[src/rtl/v_upd_arb_pkg.sv]
// Shared types and sizing for the v update-bus arbiter.
// The optional per-id spacing feature is enabled by the V_UPD_ARB_SPACING_EN macro.
package v_upd_arb_pkg;

    localparam int ID_W      = 4;
    localparam int CMD_W     = 2;
    localparam int KEY_W     = 8;
    localparam int SIZE_W    = 8;
    localparam int UPD_REQ_N = 4;

    typedef logic [ID_W-1:0]   id_t;
    typedef logic [CMD_W-1:0]  cmd_t;
    typedef logic [KEY_W-1:0]  key_t;
    typedef logic [SIZE_W-1:0] size_t;

    typedef enum logic [1:0] {
        BOOT      = 2'd0,
        WAIT_INIT = 2'd1,
        RUN       = 2'd2
    } arb_state_t;

    typedef struct packed {
        id_t   prod_id;
        cmd_t  cmd;
        key_t  key;
        size_t size;
    } upd_t;

endpackage

[src/rtl/v_upd_arb_if.sv]
// Requester-side handshake bundle of the v update arbiter.
// Requesters drive the master modport; the arbiter uses the slave modport.
interface v_upd_arb_if
    import v_upd_arb_pkg::*;
#(
    parameter int REQ_N = UPD_REQ_N
);

    logic  [REQ_N-1:0] req_vld;
    id_t   [REQ_N-1:0] req_prod_id;
    cmd_t  [REQ_N-1:0] req_cmd;
    key_t  [REQ_N-1:0] req_key;
    size_t [REQ_N-1:0] req_size;
    logic  [REQ_N-1:0] req_rdy;

    modport master (
        output req_vld, req_prod_id, req_cmd, req_key, req_size,
        input  req_rdy
    );

    modport slave (
        input  req_vld, req_prod_id, req_cmd, req_key, req_size,
        output req_rdy
    );

endinterface

[src/rtl/v_upd_arb_rr.sv]
// Combinational round-robin pick: rotate by the pointer, take the lowest set
// bit, then map the position back to a requester index.
module v_upd_arb_rr #(
    parameter  int REQ_N = 4,
    localparam int IDX_W = $clog2(REQ_N)
) (
    input  logic [REQ_N-1:0] req,
    input  logic [IDX_W-1:0] ptr,
    output logic [REQ_N-1:0] gnt,
    output logic [IDX_W-1:0] idx,
    output logic             any
);

    logic [2*REQ_N-1:0] dbl_s;
    logic [REQ_N-1:0]   rot_s;
    logic [IDX_W-1:0]   pick_s;
    logic               found_s;
    logic [IDX_W:0]     sum_s;

    // rotate, priority-pick, unrotate
    always_comb begin
        dbl_s   = {req, req} >> ptr;
        rot_s   = dbl_s[REQ_N-1:0];
        pick_s  = '0;
        found_s = 1'b0;
        for (int k = 0; k < REQ_N; k++) begin
            if (rot_s[k] && !found_s) begin
                pick_s  = IDX_W'(k);
                found_s = 1'b1;
            end else begin
                pick_s  = pick_s;
                found_s = found_s;
            end
        end
        sum_s = {1'b0, ptr} + {1'b0, pick_s};
        if (sum_s >= (IDX_W+1)'(REQ_N)) begin
            idx = IDX_W'(sum_s - (IDX_W+1)'(REQ_N));
        end else begin
            idx = IDX_W'(sum_s);
        end
        any = found_s;
        if (found_s) begin
            gnt = REQ_N'(1) << idx;
        end else begin
            gnt = '0;
        end
    end

endmodule

[src/rtl/v_upd_arb.sv]
// Round-robin arbiter for the v list-update bus with boot/init sequencing.
// Define V_UPD_ARB_SPACING_EN to enforce a minimum distance between equal prod_id updates.
module v_upd_arb
    import v_upd_arb_pkg::*;
#(
    parameter  int REQ_N    = UPD_REQ_N,
    parameter  int BOOT_CYC = 2,
    parameter  int SPACING  = 5,
    localparam int IDX_W    = $clog2(REQ_N),
    localparam int BCNT_W   = $clog2(BOOT_CYC + 1)
) (
    input  logic             clk,
    input  logic             rst,
    v_upd_arb_if.slave       req,
    input  logic             i_busy,
    output logic             o_upd_vld_r,
    output id_t              o_upd_prod_id_r,
    output cmd_t             o_upd_cmd_r,
    output key_t             o_upd_key_r,
    output size_t            o_upd_size_r,
    output logic [IDX_W-1:0] o_gnt_idx_r,
    output logic             o_ready_r
);

    arb_state_t        state_r;
    logic [BCNT_W-1:0] boot_cnt_r;
    logic [IDX_W-1:0]  ptr_r;
    logic [REQ_N-1:0]  blocked_s;
    logic [REQ_N-1:0]  cand_s;
    logic [REQ_N-1:0]  gnt_oh_s;
    logic [IDX_W-1:0]  idx_s;
    logic              any_s;
    logic              run_s;
    logic              grant_s;

`ifdef V_UPD_ARB_SPACING_EN
    // An update issued at t blocks its id for t+1..t+SPACING-1, so the history
    // only needs SPACING-1 stages.
    localparam int HIST_D = SPACING - 1;
    logic [HIST_D-1:0] hist_vld_r;
    id_t  [HIST_D-1:0] hist_id_r;

    // issue history, shifted every cycle with a bubble when nothing is granted
    always_ff @(posedge clk) begin
        if (!rst) begin
            hist_vld_r <= '0;
            hist_id_r  <= '0;
        end else begin
            hist_vld_r[0] <= grant_s;
            hist_id_r[0]  <= req.req_prod_id[idx_s];
            for (int k = 1; k < HIST_D; k++) begin
                hist_vld_r[k] <= hist_vld_r[k-1];
                hist_id_r[k]  <= hist_id_r[k-1];
            end
        end
    end

    // requester is blocked while its id is still in the history
    always_comb begin
        blocked_s = '0;
        for (int i = 0; i < REQ_N; i++) begin
            for (int k = 0; k < HIST_D; k++) begin
                blocked_s[i] = blocked_s[i] |
                               (hist_vld_r[k] && (hist_id_r[k] == req.req_prod_id[i]));
            end
        end
    end
`else
    // no spacing: nothing is ever blocked
    always_comb begin
        blocked_s = '0;
    end
`endif

    // candidates and same-cycle accept
    always_comb begin
        cand_s  = req.req_vld & ~blocked_s;
        run_s   = (state_r == RUN) && !i_busy;
        grant_s = run_s && any_s;
        if (run_s) begin
            req.req_rdy = gnt_oh_s;
        end else begin
            req.req_rdy = '0;
        end
    end

    v_upd_arb_rr #(
        .REQ_N (REQ_N)
    ) u_rr (
        .req (cand_s),
        .ptr (ptr_r),
        .gnt (gnt_oh_s),
        .idx (idx_s),
        .any (any_s)
    );

    // start-up FSM, RR pointer and registered update bus
    always_ff @(posedge clk) begin
        if (!rst) begin
            state_r         <= BOOT;
            boot_cnt_r      <= '0;
            ptr_r           <= '0;
            o_upd_vld_r     <= 1'b0;
            o_upd_prod_id_r <= '0;
            o_upd_cmd_r     <= '0;
            o_upd_key_r     <= '0;
            o_upd_size_r    <= '0;
            o_gnt_idx_r     <= '0;
            o_ready_r       <= 1'b0;
        end else begin
            case (state_r)
                BOOT: begin
                    if (boot_cnt_r == BCNT_W'(BOOT_CYC - 1)) begin
                        state_r <= WAIT_INIT;
                    end else begin
                        boot_cnt_r <= boot_cnt_r + BCNT_W'(1);
                    end
                end
                WAIT_INIT: begin
                    if (!i_busy) begin
                        state_r   <= RUN;
                        o_ready_r <= 1'b1;
                    end else begin
                        state_r <= WAIT_INIT;
                    end
                end
                RUN: begin
                    if (i_busy) begin
                        state_r   <= WAIT_INIT;
                        o_ready_r <= 1'b0;
                    end else begin
                        state_r <= RUN;
                    end
                end
                default: begin
                    state_r   <= BOOT;
                    o_ready_r <= 1'b0;
                end
            endcase
            o_upd_vld_r <= grant_s;
            if (grant_s) begin
                o_upd_prod_id_r <= req.req_prod_id[idx_s];
                o_upd_cmd_r     <= req.req_cmd[idx_s];
                o_upd_key_r     <= req.req_key[idx_s];
                o_upd_size_r    <= req.req_size[idx_s];
                o_gnt_idx_r     <= idx_s;
                if (idx_s == IDX_W'(REQ_N - 1)) begin
                    ptr_r <= '0;
                end else begin
                    ptr_r <= idx_s + IDX_W'(1);
                end
            end else begin
                ptr_r <= ptr_r;
            end
        end
    end

endmodule

[src/flat_wrapper.sv]
// flat-port wrapper written by rule: the top's interface ports become plain ports
module v_upd_arb_flat import v_upd_arb_pkg::*;
#(
    parameter  int REQ_N    = UPD_REQ_N,
    parameter  int BOOT_CYC = 2,
    parameter  int SPACING  = 5,
    localparam int IDX_W    = $clog2(REQ_N),
    localparam int BCNT_W   = $clog2(BOOT_CYC + 1)
)
  (clk, rst, i_busy, o_upd_vld_r, o_upd_prod_id_r, o_upd_cmd_r, o_upd_key_r, o_upd_size_r, o_gnt_idx_r, o_ready_r, req_req_vld, req_req_prod_id, req_req_cmd, req_req_key, req_req_size, req_req_rdy);
  v_upd_arb_if #(.REQ_N(REQ_N)) req_i ();
  input  logic clk;
  input  logic rst;
  input  logic i_busy;
  output logic o_upd_vld_r;
  output id_t o_upd_prod_id_r;
  output cmd_t o_upd_cmd_r;
  output key_t o_upd_key_r;
  output size_t o_upd_size_r;
  output logic [IDX_W-1:0] o_gnt_idx_r;
  output logic o_ready_r;
  input wire logic [$bits(req_i.req_vld)-1:0] req_req_vld;
  input wire logic [$bits(req_i.req_prod_id)-1:0] req_req_prod_id;
  input wire logic [$bits(req_i.req_cmd)-1:0] req_req_cmd;
  input wire logic [$bits(req_i.req_key)-1:0] req_req_key;
  input wire logic [$bits(req_i.req_size)-1:0] req_req_size;
  output wire logic [$bits(req_i.req_rdy)-1:0] req_req_rdy;
  assign req_i.req_vld = req_req_vld;
  assign req_i.req_prod_id = req_req_prod_id;
  assign req_i.req_cmd = req_req_cmd;
  assign req_i.req_key = req_req_key;
  assign req_i.req_size = req_req_size;
  assign req_req_rdy = req_i.req_rdy;
  v_upd_arb #(.REQ_N(REQ_N), .BOOT_CYC(BOOT_CYC), .SPACING(SPACING)) u_core (.clk(clk), .rst(rst), .req(req_i), .i_busy(i_busy), .o_upd_vld_r(o_upd_vld_r), .o_upd_prod_id_r(o_upd_prod_id_r), .o_upd_cmd_r(o_upd_cmd_r), .o_upd_key_r(o_upd_key_r), .o_upd_size_r(o_upd_size_r), .o_gnt_idx_r(o_gnt_idx_r), .o_ready_r(o_ready_r));
endmodule
[config.mk]
export PLATFORM = asap7
export DESIGN_NAME = v_upd_arb_flat
export DESIGN_NICKNAME = d
export VERILOG_FILES = /design/src/rtl/v_upd_arb_pkg.sv /design/src/rtl/v_upd_arb_if.sv /design/src/rtl/v_upd_arb_rr.sv /design/src/rtl/v_upd_arb.sv /design/src/flat_wrapper.sv
export SDC_FILE = /design/constraint.sdc
export NUM_CORES = 1
export LEC_CHECK = 0
export BUFFER_PORTS_ARGS = -buffer_cell BUFx2_ASAP7_75t_R
export CAP_MARGIN = 10
export CORE_MARGIN = 1
export CORE_UTILIZATION = 55
export CORNER = TC
export CTS_CLUSTER_SIZE = 25
export DETAILED_ROUTE_END_ITERATION = 12
export HOLD_SLACK_MARGIN = 12.0
export PLACE_DENSITY = 0.88
export SYNTH_ARGS = -nofsm -noshare
export SYNTH_HDL_FRONTEND = slang
export SYNTH_SLANG_ARGS = --single-unit
[constraint.sdc]
# times in ps, capacitances in fF
create_clock -name clk -period 740 [get_ports clk]
set_input_delay 111 -clock clk [delete_from_list [all_inputs] [get_ports clk]]
set_output_delay 111 -clock clk [all_outputs]
set_load 10 [all_outputs]
Word level (Yosys, flattened, before mapping)
Index checks and enable logic that the tools add are counted.

storage, ports and cells
  register bits = 32
  word-level logic and storage cells = 65
  input port bits = 95

cells by class
  reduce and logical (&&, ||, !) cells = 13
  muxes and demuxes = 25
  add/sub/neg operators = 4
  equality and inequality tests = 7
  order comparisons = 2
  shifts and indexed selects = 2
  bitwise operators = 2

operator list
  operator                                                                 number
  8-bit binary-select mux with 2-bit select                                2
  8-bit 2-to-1 mux                                                         2
  2-bit 2-to-1 mux                                                         7
  4-bit 2-to-1 mux                                                         3
  4-bit binary-select mux with 2-bit select                                1
  8-bit by 2-bit >> shifter with 4-bit output                              1
  1-bit 2-to-1 mux                                                         7
  1-bit logical AND                                                        5
  2-bit by 1-bit adder with 2-bit output, second input constant            2
  2-bit binary-select mux with 2-bit select                                1
  2-bit by 1-bit == test with 1-bit output, second input constant          2
  2-bit == test, second input constant                                     2
  1-bit logical NOT                                                        4
  2-bit inequality test, second input constant                             2
  2-bit one-hot mux with 2 select lines                                    1
  1-bit by 2-bit left shift with 4-bit output, first input constant        1
  2-bit by 2-bit adder with 3-bit output                                   1
  3-bit >= comparator, second input constant                               1
  2-bit by 3-bit < comparator with 1-bit output, second input constant     1
  1-bit one-hot mux with 3 select lines                                    1
  3-bit AND reduction                                                      1
  2-bit logical NOT                                                        1
  2-bit by 1-bit inequality test with 1-bit output, second input constant  1
  1-bit inverter                                                           2
  3 further kinds                                                          3

Depth between registers and ports, before layout
Gate-level depths: netlist of the first run.

  word-level depth = 17
  depth in mapped cells = 8
  mapped depth without buffers = 6

By module
Synthesis of the first run repeated with hierarchy kept, for this count alone.

second synthesis, totals
  cells, all modules = 289
  area, all modules = 39.162 um2

by module, submodules not included
  module        area an instance (um2)  instances  cells each
  v_upd_arb     35.079                  1          253
  v_upd_arb_rr  4.082                   1          36

Worst setup path after synthesis of the first run
OpenSTA, ideal clock, no wires.

  path type = in2out
  start = in req_req_vld[1]
  end = out req_req_rdy[0]
  slack = 301.1 ps
  path buffers = 2
  arrival time = 327.9 ps
  cell stages on the path = 7
  path through = BUFx4f > INVx2 > AO22x2 > NAND2x1 > NAND2x1 > BUFx2 > AND3x1

between the ends
  longest elaborated chain between the ends = 17
  elaborated cells on any way between the ends = 21
  classes of those cells = add/sub (2); order compare (1); shift (2); mux (10); reduce/logical (6)

RTL lines
  element                                                                             line                                    text
  start: declaration                                                                  flat_wrapper.sv:22                      input wire logic [$bits(req_i.req_vld)-1:0] req_req_vld;
  8-bit by 2-bit >> shifter with 4-bit output *                                       v_upd_arb_rr.sv:22                      dbl_s = {req, req} >> ptr;
  1-bit 2-to-1 mux                                                                    v_upd_arb_rr.sv:27                      if (rot_s[k] && !found_s) begin
  1-bit logical NOT                                                                   v_upd_arb_rr.sv:27
  1-bit logical AND                                                                   v_upd_arb_rr.sv:27
  1-bit 2-to-1 mux                                                                    v_upd_arb_rr.sv:27
  1-bit logical NOT                                                                   v_upd_arb_rr.sv:27
  1-bit logical AND                                                                   v_upd_arb_rr.sv:27
  1-bit 2-to-1 mux                                                                    v_upd_arb_rr.sv:27
  1-bit logical NOT                                                                   v_upd_arb_rr.sv:27
  1-bit logical AND                                                                   v_upd_arb_rr.sv:27
  2-bit 2-to-1 mux                                                                    v_upd_arb_rr.sv:27
  2-bit by 2-bit adder with 3-bit output                                              v_upd_arb_rr.sv:35                      sum_s = {1'b0, ptr} + {1'b0, pick_s};
  3-bit >= comparator or 2-bit by 1-bit subtractor with 2-bit output (tied branches)  v_upd_arb_rr.sv:36, v_upd_arb_rr.sv:37
  2-bit 2-to-1 mux                                                                    v_upd_arb_rr.sv:36                      if (sum_s >= (IDX_W+1)'(REQ_N)) begin
  1-bit by 2-bit left shift with 4-bit output                                         v_upd_arb_rr.sv:43                      gnt = REQ_N'(1) << idx;
  4-bit 2-to-1 mux *                                                                  v_upd_arb_rr.sv:42                      if (found_s) begin
  4-bit 2-to-1 mux *                                                                  v_upd_arb.sv:80                         if (run_s) begin
  end: declaration                                                                    flat_wrapper.sv:27                      output wire logic [$bits(req_i.req_rdy)-1:0] req_req_rdy;

Every way passes the cells marked *; elsewhere a longest branch is shown, timed or not.

Final worst setup path of the first run
  start = reg u_core.ptr_r[1]
  end = out req_req_rdy[1]

between the ends
  longest elaborated chain between the ends = 17
  elaborated cells on any way between the ends = 21
  classes of those cells = add/sub (2); order compare (1); shift (2); mux (10); reduce/logical (6)

RTL lines
  element                                                                             line                                    text
  start: declaration                                                                  v_upd_arb.sv:27                         logic [IDX_W-1:0] ptr_r;
  start signal: assignment                                                            v_upd_arb.sv:150                        ptr_r <= idx_s + IDX_W'(1);
  start signal: assignment                                                            v_upd_arb.sv:153                        ptr_r <= ptr_r;
  8-bit by 2-bit >> shifter with 4-bit output                                         v_upd_arb_rr.sv:22
  1-bit 2-to-1 mux                                                                    v_upd_arb_rr.sv:27
  1-bit logical NOT                                                                   v_upd_arb_rr.sv:27
  1-bit logical AND                                                                   v_upd_arb_rr.sv:27
  1-bit 2-to-1 mux                                                                    v_upd_arb_rr.sv:27
  1-bit logical NOT                                                                   v_upd_arb_rr.sv:27
  1-bit logical AND                                                                   v_upd_arb_rr.sv:27
  1-bit 2-to-1 mux                                                                    v_upd_arb_rr.sv:27
  1-bit logical NOT                                                                   v_upd_arb_rr.sv:27
  1-bit logical AND                                                                   v_upd_arb_rr.sv:27
  2-bit 2-to-1 mux                                                                    v_upd_arb_rr.sv:27
  2-bit by 2-bit adder with 3-bit output                                              v_upd_arb_rr.sv:35
  3-bit >= comparator or 2-bit by 1-bit subtractor with 2-bit output (tied branches)  v_upd_arb_rr.sv:36, v_upd_arb_rr.sv:37
  2-bit 2-to-1 mux                                                                    v_upd_arb_rr.sv:36
  1-bit by 2-bit left shift with 4-bit output                                         v_upd_arb_rr.sv:43
  4-bit 2-to-1 mux *                                                                  v_upd_arb_rr.sv:42
  4-bit 2-to-1 mux *                                                                  v_upd_arb.sv:80

Marked as above.

==> results of run 1 <==
-- through the flow --
stage            util  worst slack [ps]  hold slack (ps)  power [uW]  instance area, um2
4_1_cts        0.6705             92.46            70.00       137.2               50.68
3_3_place_gp   0.6617             171.3            68.80       107.7               50.01
3_5_place_dp   0.6617             157.4            70.55       108.5               50.01
6_report       0.6705             92.35            69.94       138.0               50.68
5_1_grt        0.6705             73.31            71.82       141.2               50.68
2_1_floorplan       -             301.1            67.50       97.73               42.59
-- state kept, by name, indices dropped and copies added, names as in the netlist --
name,count
u_core.o_upd_key_r,8
u_core.o_upd_size_r,8
u_core.o_upd_prod_id_r,4
u_core.boot_cnt_r,2
u_core.o_gnt_idx_r,2
u_core.o_upd_cmd_r,2
u_core.ptr_r,2
u_core.state_r,2
u_core.o_ready_r,1
u_core.o_upd_vld_r,1
-- metal layers --
layer / track usage / part of all wire / vias up
M1: - / - / 1532
M2: 0.2416 / 0.31 / 2085
M4: 0.03672 / 0.14 / 107
M5: 0.04704 / 0.071 / 0
M3: 0.2423 / 0.48 / 432
M6: 0 / 0 / 0
M7: 0 / 0 / -
-- final timing paths --
kind | startpoint | endpoint | slack [ps] | depth (start not counted)
worst max register to register | u_core.ptr_r[1] | u_core.o_upd_cmd_r[1] | 227 | 6
worst min-delay path | u_core.o_upd_size_r[2] | u_core.o_upd_size_r[2] | 70 | 2
worst max-delay path | u_core.ptr_r[1] | req_req_rdy[1] | 92 | 6
worst min register to register | u_core.o_upd_size_r[2] | u_core.o_upd_size_r[2] | 70 | 2
-- cells in the final DEF (no fill, tap or decap), drive strengths merged --
cell type / n
OAI22: 22
AOI22: 2
BUF: 133
NOR2: 3
AND3: 52
AO22: 2
DFFHQN: 32
AOI211: 24
XOR2: 1
NAND2: 4
OA21: 27
AO21: 53
OA211: 2
OR3: 6
AOI21: 1
AO32: 23
AND4: 2
OAI21: 1
AND2: 29
OR2: 2
INV: 39
OR4: 2
-- cells in the mapped netlist (all sizes together) (3+ instances only) --
| library cell | count |
|---|---|
| DFFHQN | 32 |
| OA21 | 27 |
| AO21 | 53 |
| OAI22 | 22 |
| AND3 | 52 |
| BUF | 40 |
| OR3 | 6 |
| NOR2 | 3 |
| AOI211 | 24 |
| INV | 38 |
| AO32 | 23 |
| AND2 | 29 |
| NAND2 | 4 |
-- cells by family (layout without fill, tap and decap cells) --
| family | after synthesis | in the layout | share of synthesized area |
|---|---|---|---|
| compound gates | 157 | 157 | 0.4416 |
| simple gates | 100 | 100 | 0.2092 |
| buf+inv | 78 | 172 | 0.1263 |
| xor+xnor | 1 | 1 | 0.003766 |
| flops | 32 | 32 | 0.2191 |
-- power breakdown --
group	internal [uW]	total (uW)	leakage (uW)	switching, uW
Combinational	24.1	51.9	0.0380	27.8
Sequential	53.0	54.8	0.00704	1.81
Clock	12.3	31.2	0.000691	18.9
-- worst max-delay path, cell delays in order (launching register included) --
cell and delay [ps]:
DFFHQNx1 136, INVx2 116, AOI22x1 40, BUFx3 69, AND3x2 54, AND2x2 23, BUFx2 36
-- area by class of cell --
class	instances	area, um2	area share
Multi-Input combinational cell	258	27.88	0.5501
Clock inverter	1	0.07290	0.001438
Clock buffer	7	0.5978	0.01180
Sequential cell	32	9.331	0.1841
Inverter	38	1.720	0.03395
Timing Repair Buffer	126	9.215	0.1818
Tap cell	64	1.866	0.03682
==> summary.md, run 1 <==
| Metric | Value |
|---|---|
| Unrepaired setup endpoints after global routing | no |
| CTS clk-pin slew, worst paths | 34 ps |
| Fill cells | 444 |
| CP endpoint kind | output pin |
| Placed cell count | 518 |
| Slew margin rel. | 0.3961 |
| Fin nets | 556 |
| Root Driver | BUFx2 |
| Fin crit period | 647.7 ps |
| I/O pin count | 125 |
| CTS buffer count | 5 |
| Hpwl dp | 853.9 um |
| Die Y | 10.80 um |
| FMAX | 1.544 GHz |
| Core ar. | 75.58 um2 |
| Primary FF master, synth | DFFHQNx1 |
| Synth Instances | 368 |
| Distinct cell type count after synthesis | 33 |
| # Post-CTS Setup Buffers | 0 |
| Synth top area cells | DFFHQNx1 22%, AND3x1 10%, AOI211x1 9.9% |
| Die width | 10.80 um |
| Cts hold-fix bufs | 0 |
| Pwr Density | 2723 nW/um2 |
| First-pass GRT wire length | 1.723 mm |
| Antenna diodes | 0 |
| Synth area leader | DFFHQNx1 |
| Largest net degree at the start of global routing | 51 |
| WS Path Type | reg2out |
| Type of origin of the critical path | flop |
| Area growth from synthesis to layout | 19.00% |
| Routed vias | 4156 |
| Overall global routing resource usage | 0.1168 |
| Synth top area share | 0.2191 |
| Final wirelength | 1.133 mm |
| Worst VDD drop | 0.6839 mV |
| WL M3 | 549 um |
| Synthesis-stage register bit count | 32 |
| CP required | 629 ps |
| Max cap viols | 0 |
| Clk Latency, worst-skew pair | 53 ps |
| Post-Syn Nets | 463 |
| Starting Density | 0.5635 |
| CTS Sinks | 32 |
| Finished Layout Cells | 526 |
| CTS H-tree depth | 2 |
| Vias in the first global route | 3867 |
| Skew final | 6.059 ps |
| M2 wire length | 349 um |
| Detailed Routing Iterations Pass 1 | 4 |
| Routed M4 length | 153 um |
| Post_cts resized | 0 |
| Final Hold Vio Count | 0 |
| Vias/cell | 7.901 |
| Final Slew Violations | 0 |
| Remaining DRCs | 0 |
| Mapped cell area | 42.59 um2 |
| Antenna viol nets, final | 0 |
| Maximum clock path buffer count | 2 |
| Hold Path Class | reg2reg |
| Final period util | 0.8752 |
| Port Buf Inserts | 124 |
| Sequential cell area fraction in the yosys report | 0.2191 |
| FP Rows | 32 |
| Worst EP arrival | 537 ps |
| CTS tree | built |
| Ys async rst share | 0 |
| Synthesis warning total | 1 |
| Syn Area/Cell | 0.1157 um2 |
| Worst-margin pin slew | 193.2 ps |
| Fraction of layout cells with a size suffix above 1 | 0.4805 |
| CP max FO | 50 |
| Setup_tns | 0 ps |
| Wire length per cell | 2.154 um |
| Grt total ovfl | 0 |
| Starting DRT DRC Count | 113 |
| Die area | 116.6 um2 |
| Gpl congestion | 0.5892 |
| Final Setup Violations | 0 |
| Run status | finished, final reports clean |
| P_leak | 0.04574 uW |
Power figures use the tool's default switching activity.
==> run 2, diff against run 1 <==
--- a/config.mk
+++ b/config.mk
@@ -5,14 +5,16 @@
 export SDC_FILE = /design/constraint.sdc
 export NUM_CORES = 1
 export LEC_CHECK = 0
+export ABC_AREA = 1
 export BUFFER_PORTS_ARGS = -buffer_cell BUFx2_ASAP7_75t_R
 export CAP_MARGIN = 10
 export CORE_MARGIN = 1
-export CORE_UTILIZATION = 55
+export CORE_UTILIZATION = 56
 export CORNER = TC
 export CTS_CLUSTER_SIZE = 25
 export DETAILED_ROUTE_END_ITERATION = 12
 export HOLD_SLACK_MARGIN = 12.0
+export MAX_ROUTING_LAYER = M5
 export PLACE_DENSITY = 0.88
 export SYNTH_ARGS = -nofsm -noshare
 export SYNTH_HDL_FRONTEND = slang
==> summary.md, run 2 <==
| Metric | Value |
|---|---|
| Run status | finished, final reports clean |
| I/O pin count | 125 (unchanged) |
| WS Path Type | reg2out |
| Die area | 120.5 um2 (+3.4%) |
| Synth Instances | 386 (+4.9%) |
| Antenna diodes | 0 (unchanged) |
| Vias/cell | 6.579 (-17%) |
| CTS Sinks | 32 (unchanged) |
| Synthesis-stage register bit count | 32 (unchanged) |
| Skew final | 5.313 ps (-0.7459 ps) |
| Sw Ratio | 0.3666 (+0.01484) |
| FMAX | 1.423 GHz (-7.8%) |
| Final Setup Violations | 0 (unchanged) |
| First-pass GRT wire length | 1.571 mm (-8.8%) |
| # Post-CTS Setup Buffers | 0 (unchanged) |
| Worst-margin pin slew | 204.2 ps (+10.91 ps) |
| Top flop regs | u_core.o_upd_key_r (8), u_core.o_upd_size_r (8), u_core.o_upd_prod_id_r (4) |
| Worst VDD drop | 1.516 mV (+120%) |
| Ys async rst share | 0 (unchanged) |
| Final Hold Vio Count | 0 (unchanged) |
| CTS tree | built |
| Die Y | 10.98 um (+1.7%) |
| Synthesis warning total | 1 (unchanged) |
| Overall global routing resource usage | 0.1254 (+0.008618) |
| CTS clk-pin slew, worst paths | 34 ps (about the same) |
| CTS buffer count | 5 (unchanged) |
| Area growth from synthesis to layout | 22.22% |
| Slew margin rel. | 0.3620 (-0.03408) |
| Distinct cell type count after synthesis | 26 (-21%) |
| Final instance area | 55.19 um2 (+8.9%) |
| Worst EP arrival | 592 ps (+55 ps) |
| Primary FF master, synth | DFFHQNx1 |
| Synth top area share | 0.2067 (-0.01245) |
| Die width | 10.98 um (+1.7%) |
| Placed cell areas | 54.11 um2 (+8.2%) |
| Switching Power | 60.95 uW (+26%) |
| Cell with the most instances after synthesis | INVx1 |
| Final period util | 0.9497 (+0.07447) |
| CTS H-tree depth | 2 (unchanged) |
| Fin crit period | 702.8 ps (+55.11 ps) |
| Fill cells | 444 (unchanged) |
| Synth top area cells | DFFHQNx1 21%, AOI21x1 12%, OAI21x1 12% |
| Mapped cell area | 45.15 um2 (+6.0%) |
| Pwr Density | 3013 nW/um2 (+11%) |
| Sequential power share | 0.332 (-0.065) |
| Cts hold-fix bufs | 0 (unchanged) |
| Root Driver | BUFx2 |
| Maximum clock path buffer count | 2 (unchanged) |
| Synth area leader | DFFHQNx1 |
| Hpwl dp | 799.9 um (-6.3%) |
| Clk Latency, worst-skew pair | 52 ps (about the same) |
| Largest net degree at the start of global routing | 34 (-33%) |
| Detailed Routing Iterations Pass 1 | 4 (unchanged) |
| Post_cts resized | 0 (unchanged) |
| Internal | 105.3 uW (+18%) |
| CP endpoint kind | output pin |
| Setup_tns | 0 ps (unchanged) |
| Sequential cell area fraction in the yosys report | 0.2067 (-0.01245) |
| Max cap viols | 0 (unchanged) |
| Antenna viol nets, final | 0 (unchanged) |
| Starting Density | 0.5866 (+0.02309) |
| Fin nets | 590 (+6.1%) |
| Routed vias | 3684 (-11%) |
| P_leak | 0.04559 uW (-0.34%) |
| Grt total ovfl | 0 (unchanged) |
| Vias in the first global route | 3509 (-9.3%) |
| Hold Path Class | reg2reg |
| CP max FO | 24 (-52%) |
| Final wirelength | 963 um (-15%) |
| Port Buf Inserts | 124 (unchanged) |
| Starting DRT DRC Count | 73 (-35%) |
| Remaining DRCs | 0 (unchanged) |
| CP required | 629 ps (about the same) |
| Type of origin of the critical path | flop |
| Part of the power in the clock network | 0.271 (+0.045) |
| FP Rows | 32 (unchanged) |
| Wire length per cell | 1.720 um (-20%) |
| Post-Syn Nets | 481 (+3.9%) |
| Fraction of layout cells with a size suffix above 1 | 0.3347 (-0.1458) |
| Core ar. | 76.98 um2 (+1.9%) |
| Final Slew Violations | 0 (unchanged) |
| Combinational power share | 0.397 (+0.021) |
| Most common cell after layout, fill and taps aside | BUFx2 |
| Most frequent cells after synthesis | 48 x INVx1, 47 x NAND2x1, 45 x AOI21x1, 45 x OAI21x1, 37 x AO21x1 |
| Commonest non-fill, non-tap cells in the layout | 129 x BUFx2, 48 x INVx1, 47 x NAND2x1 |
| Syn Area/Cell | 0.1170 um2 (+1.1%) |
| Unrepaired setup endpoints after global routing | no |
| Gpl congestion | 0.5982 (+1.5%) |
## run 2: cell types whose count changed after synthesis, sizes merged, moves of 22 or more
cell / before / now
AND3: 52 / 4
NAND2: 4 / 52
AOI21: 1 / 45
OAI21: 1 / 45
OA21: 27 / 3
AO32: 23 / 0
NAND3: 0 / 23
NOR2: 3 / 26
AOI211: 24 / 2
OAI22: 22 / 0
## run 2: per-stage QoR
step | hold WS [ps] | instances | utilization | power, uW | setup slack (ps)
final | 58.06 | 560 | 0.7169 | 166.3 | 37.23
after global routing | 61.01 | 560 | 0.7169 | 171.2 | 10.55
after CTS | 58.80 | 560 | 0.7169 | 167.0 | 36.34
after detailed placement | 58.36 | 552 | 0.7028 | 123.6 | 99.71
after global placement | 58.43 | 551 | 0.7002 | 122.3 | 109.5
after floorplan | 56.38 | 386 | - | 109.6 | 272.6
## run 2: cells by family (layout without fill, tap and decap cells)
logic type,count (synthesis),count (layout),synth area share
compound gates,156,156,0.3955
simple gates,118,118,0.2851
buf+inv,79,189,0.1091
flops,32,32,0.2067
xor+xnor,1,1,0.003552
## run 2: metal layers
layer | wire (um) | track usage | up-vias
M1 | - | - | 1507
M2 | 360 | 0.2223 | 1867
M3 | 434 | 0.1771 | 225
M4 | 80 | 0.02346 | 85
M5 | 88 | 0.05007 | 0
M6 | 0 | - | 0
M7 | 0 | - | -
## run 2: final timing paths
| path | from | end | slack (ps) | depth (start not counted) |
|---|---|---|---|---|
| min | u_core.o_gnt_idx_r[0] | u_core.o_gnt_idx_r[0] | 58 | 1 |
| min reg2reg | u_core.o_gnt_idx_r[0] | u_core.o_gnt_idx_r[0] | 58 | 1 |
| max reg2reg | u_core.ptr_r[0] | u_core.o_upd_key_r[1] | 191 | 13 |
| max | u_core.ptr_r[0] | req_req_rdy[2] | 37 | 11 |
## run 2: cell type report
type | count | area (um2) | area share
Multi-Input combinational cell | 275 | 30.90 | 0.5598
Timing Repair Buffer | 130 | 9.681 | 0.1754
Sequential cell | 32 | 9.331 | 0.1691
Inverter | 51 | 2.333 | 0.04227
Tap cell | 64 | 1.866 | 0.03382
Clock buffer | 7 | 1.006 | 0.01823
Clock inverter | 1 | 0.07290 | 0.001321
## run 2: power by group through the flow
stage | clock network [uW] | registers, uW | logic, uW
after floorplan | 0 | 57.0 | 52.7
after global placement | 0 | 57.6 | 64.8
after detailed placement | 0 | 57.6 | 66.0
after CTS | 45.5 | 55.3 | 66.2
after global routing | 46.9 | 55.4 | 68.9
final | 45.0 | 55.3 | 66.0
## run 2: critical path, cell delays in order, from the launching register on
cell and delay (ps):
DFFHQNx1 132, INVx4 37, NAND2x1 28, AOI21x1 18, NOR2x2 24, OAI21x1 25
NAND3x2 20, BUFx3 65, OAI21x1 81, AO21x1 47, NOR2x1 17, BUFx2 41
==> run 3, diff against run 2 <==
--- a/config.mk
+++ b/config.mk
@@ -16,6 +16,8 @@
 export HOLD_SLACK_MARGIN = 12.0
 export MAX_ROUTING_LAYER = M5
 export PLACE_DENSITY = 0.88
+export SETUP_SLACK_MARGIN = 40.0
+export SLEW_MARGIN = 30
 export SYNTH_ARGS = -nofsm -noshare
 export SYNTH_HDL_FRONTEND = slang
 export SYNTH_SLANG_ARGS = --single-unit
==> summary.md, run 3 (synthesis gave the netlist of run 2 again) <==
| Metric | Value |
|---|---|
| Run status | finished, final reports clean |
| Fill cells | 417 (-6.1%) |
| Fin crit period | 674.2 ps (-28.56 ps) |
| Top flop regs | u_core.o_upd_key_r (8), u_core.o_upd_size_r (8), u_core.o_upd_prod_id_r (4) |
| Pwr Density | 2762 nW/um2 (-8.4%) |
| R2R Setup Slk | 224 ps (+32 ps) |
| Max cap viols | 0 (unchanged) |
| CTS H-tree depth | 2 (unchanged) |
| Hold Path End | u_core.o_gnt_idx_r[0] |
| # Post-CTS Setup Buffers | 0 (unchanged) |
| Setup_tns | 0 ps (unchanged) |
| Worst EP arrival | 563 ps (-29 ps) |
| Most common cell after layout, fill and taps aside | BUFx2 |
| CTS buffer count | 5 (unchanged) |
| FP Rows | 32 (unchanged) |
| Worst-margin pin slew | 197.9 ps (-6.248 ps) |
| Final hold slack | 58.69 ps (+0.6297 ps) |
| Remaining DRCs | 0 (unchanged) |
| Die width | 10.98 um (unchanged) |
| Final period util | 0.9111 (-0.03860) |
| Crit path from | u_core.ptr_r[1] |
| Vias/cell | 6.540 (-0.58%) |
| First-pass GRT wire length | 1.590 mm (+1.2%) |
| Placed cell count | 553 (+0.18%) |
| CP most frequent cell | NAND2x2 |
| P_leak | 0.04501 uW (-1.3%) |
| Die area | 120.5 um2 (unchanged) |
| Clk Latency, worst-skew pair | 51 ps (about the same) |
| Area growth from synthesis to layout | 21.54% |
| Hold Path Class | reg2reg |
| Die Y | 10.98 um (unchanged) |
| Detailed Routing Iterations Pass 1 | 4 (unchanged) |
| Largest net degree at the start of global routing | 34 (unchanged) |
| Grt total ovfl | 0 (unchanged) |
| Hpwl dp | 803.7 um (+0.48%) |
| Worst VDD drop | 0.9256 mV (-39%) |
| Worst path max stage delay | 113 ps (-19 ps) |
| Gpl congestion | 0.5982 (unchanged) |
| Vias in the first global route | 3555 (+1.3%) |
| Commonest non-fill, non-tap cells in the layout | 129 x BUFx2, 48 x INVx1, 47 x NAND2x1 |
| Fin nets | 591 (+0.17%) |
| Core ar. | 76.98 um2 (unchanged) |
| FMAX | 1.483 GHz (+4.2%) |
| Starting DRT DRC Count | 101 (+38%) |
| Area taken by multi-input logic gates | 30.90 um2 (unchanged) |
| Root Driver | BUFx2 |
| Finished Layout Cells | 561 (+0.18%) |
| Register-to-Register Path Depth | 12 (-1) |
| Hold depth | 1 (unchanged) |
| I/O pin count | 125 (unchanged) |
| Fraction of layout cells with a size suffix above 1 | 0.3380 (+0.003351) |
| Final wirelength | 971 um (+0.83%) |
| R2R Path End | u_core.o_upd_key_r[0] |
| Routed vias | 3669 (-0.41%) |
| Skew final | 4.336 ps (-0.9772 ps) |
| CTS tree | built |
| Reg-to-Reg Start | u_core.ptr_r[1] |
| Wire length per cell | 1.731 um (+0.65%) |
| HP Start | u_core.o_gnt_idx_r[0] |
| Antenna viol nets, final | 0 (unchanged) |
| WS Path Type | reg2out |
| Overall global routing resource usage | 0.1282 (+0.002805) |
| FF/Latch Area | 9.346 um2 (+0.16%) |
| CP endpoint kind | output pin |
| Starting Density | 0.5866 (unchanged) |
| CP required | 629 ps (about the same) |
| Final Slew Violations | 0 (unchanged) |
| Type of origin of the critical path | flop |
| Maximum clock path buffer count | 2 (unchanged) |
| Final Setup Violations | 0 (unchanged) |
| Cts hold-fix bufs | 0 (unchanged) |
| CTS Sinks | 32 (unchanged) |
| Unrepaired setup endpoints after global routing | no |
| Slowest-stage cell, CP | DFFHQNx1 |
| Final Hold Vio Count | 0 (unchanged) |
| CTS clk-pin slew, worst paths | 31 ps (-3 ps) |
| CP max FO | 23 (-4.2%) |
| Port Buf Inserts | 124 (unchanged) |
| Worst-path cell chain | INVx3, AOI21x1, NOR2x2, NAND2x2, OA21x2, OAI21x1, NAND2x2, AND2x2, BUFx2 |
| Slew margin rel. | 0.3815 (+0.01952) |
| Antenna diodes | 0 (unchanged) |
run 3: cell types whose count changed in the layout (fill, tap and decap cells not counted), sizes merged:
cell and delta:
BUF +1
run 3: through the flow:
stage	cell area, um2	util	power [uW]	worst slack, ps
finish	54.88	0.7129	151.6	65.80
global placement	53.90	0.7002	122.3	109.5
floorplan	45.15	-	109.6	272.6
global route	54.88	0.7129	156.6	40.46
CTS	54.88	0.7129	152.1	54.96
detailed placement	54.19	0.7040	123.8	96.73
run 3: final cells by class:
cell class / count / area share
clock buffers: 7 / 0.01089
inverters: 51 / 0.04251
flip-flops and latches: 32 / 0.1703
multi-input cells: 275 / 0.5630
repair buffers: 131 / 0.1780
well taps: 64 / 0.03401
clock inverters: 1 / 0.001328
run 3: worst max-delay path by stage:
stage	endpoint	depth (start not counted)	slack (ps)
after floorplan	req_req_rdy[0]	9	273
after global placement	req_req_rdy[2]	11	110
after detailed placement	req_req_rdy[0]	10	97
after CTS	req_req_rdy[0]	9	55
after global routing	req_req_rdy[0]	9	40
final	req_req_rdy[0]	9	66
run 3: worst max-delay path: cells and delay by family, from the launching register on:
kind	cells	cell delay, ps
DFF	1	113
and+or+nand+nor	4	183
AOI/OAI and AO/OA	3	119
buffers and inverters	2	85
run 3: power by group:
part           total [uW]  internal, uW  leakage (uW)  switching (uW)
Combinational        66.1          25.3        0.0372            40.8
Sequential           55.3          53.6       0.00710            1.70
Clock                30.1          12.3      0.000691            17.8
run 3: layer usage:
metal | wire length, um | vias up | track usage
M3 | 437 | 227 | 0.1824
M1 | - | 1509 | -
M6 | 0 | 0 | -
M5 | 90 | 0 | 0.05556
M4 | 81 | 89 | 0.02180
M7 | 0 | - | -
M2 | 361 | 1844 | 0.2239
run 3: timing repair:
| action | 4_1_cts | 5_1_grt |
|---|---|---|
| pin swaps | 0 | 2 |
| gates resized for setup | 1 | 0 |
| endpoints found under the setup margin | 2 | 1 |
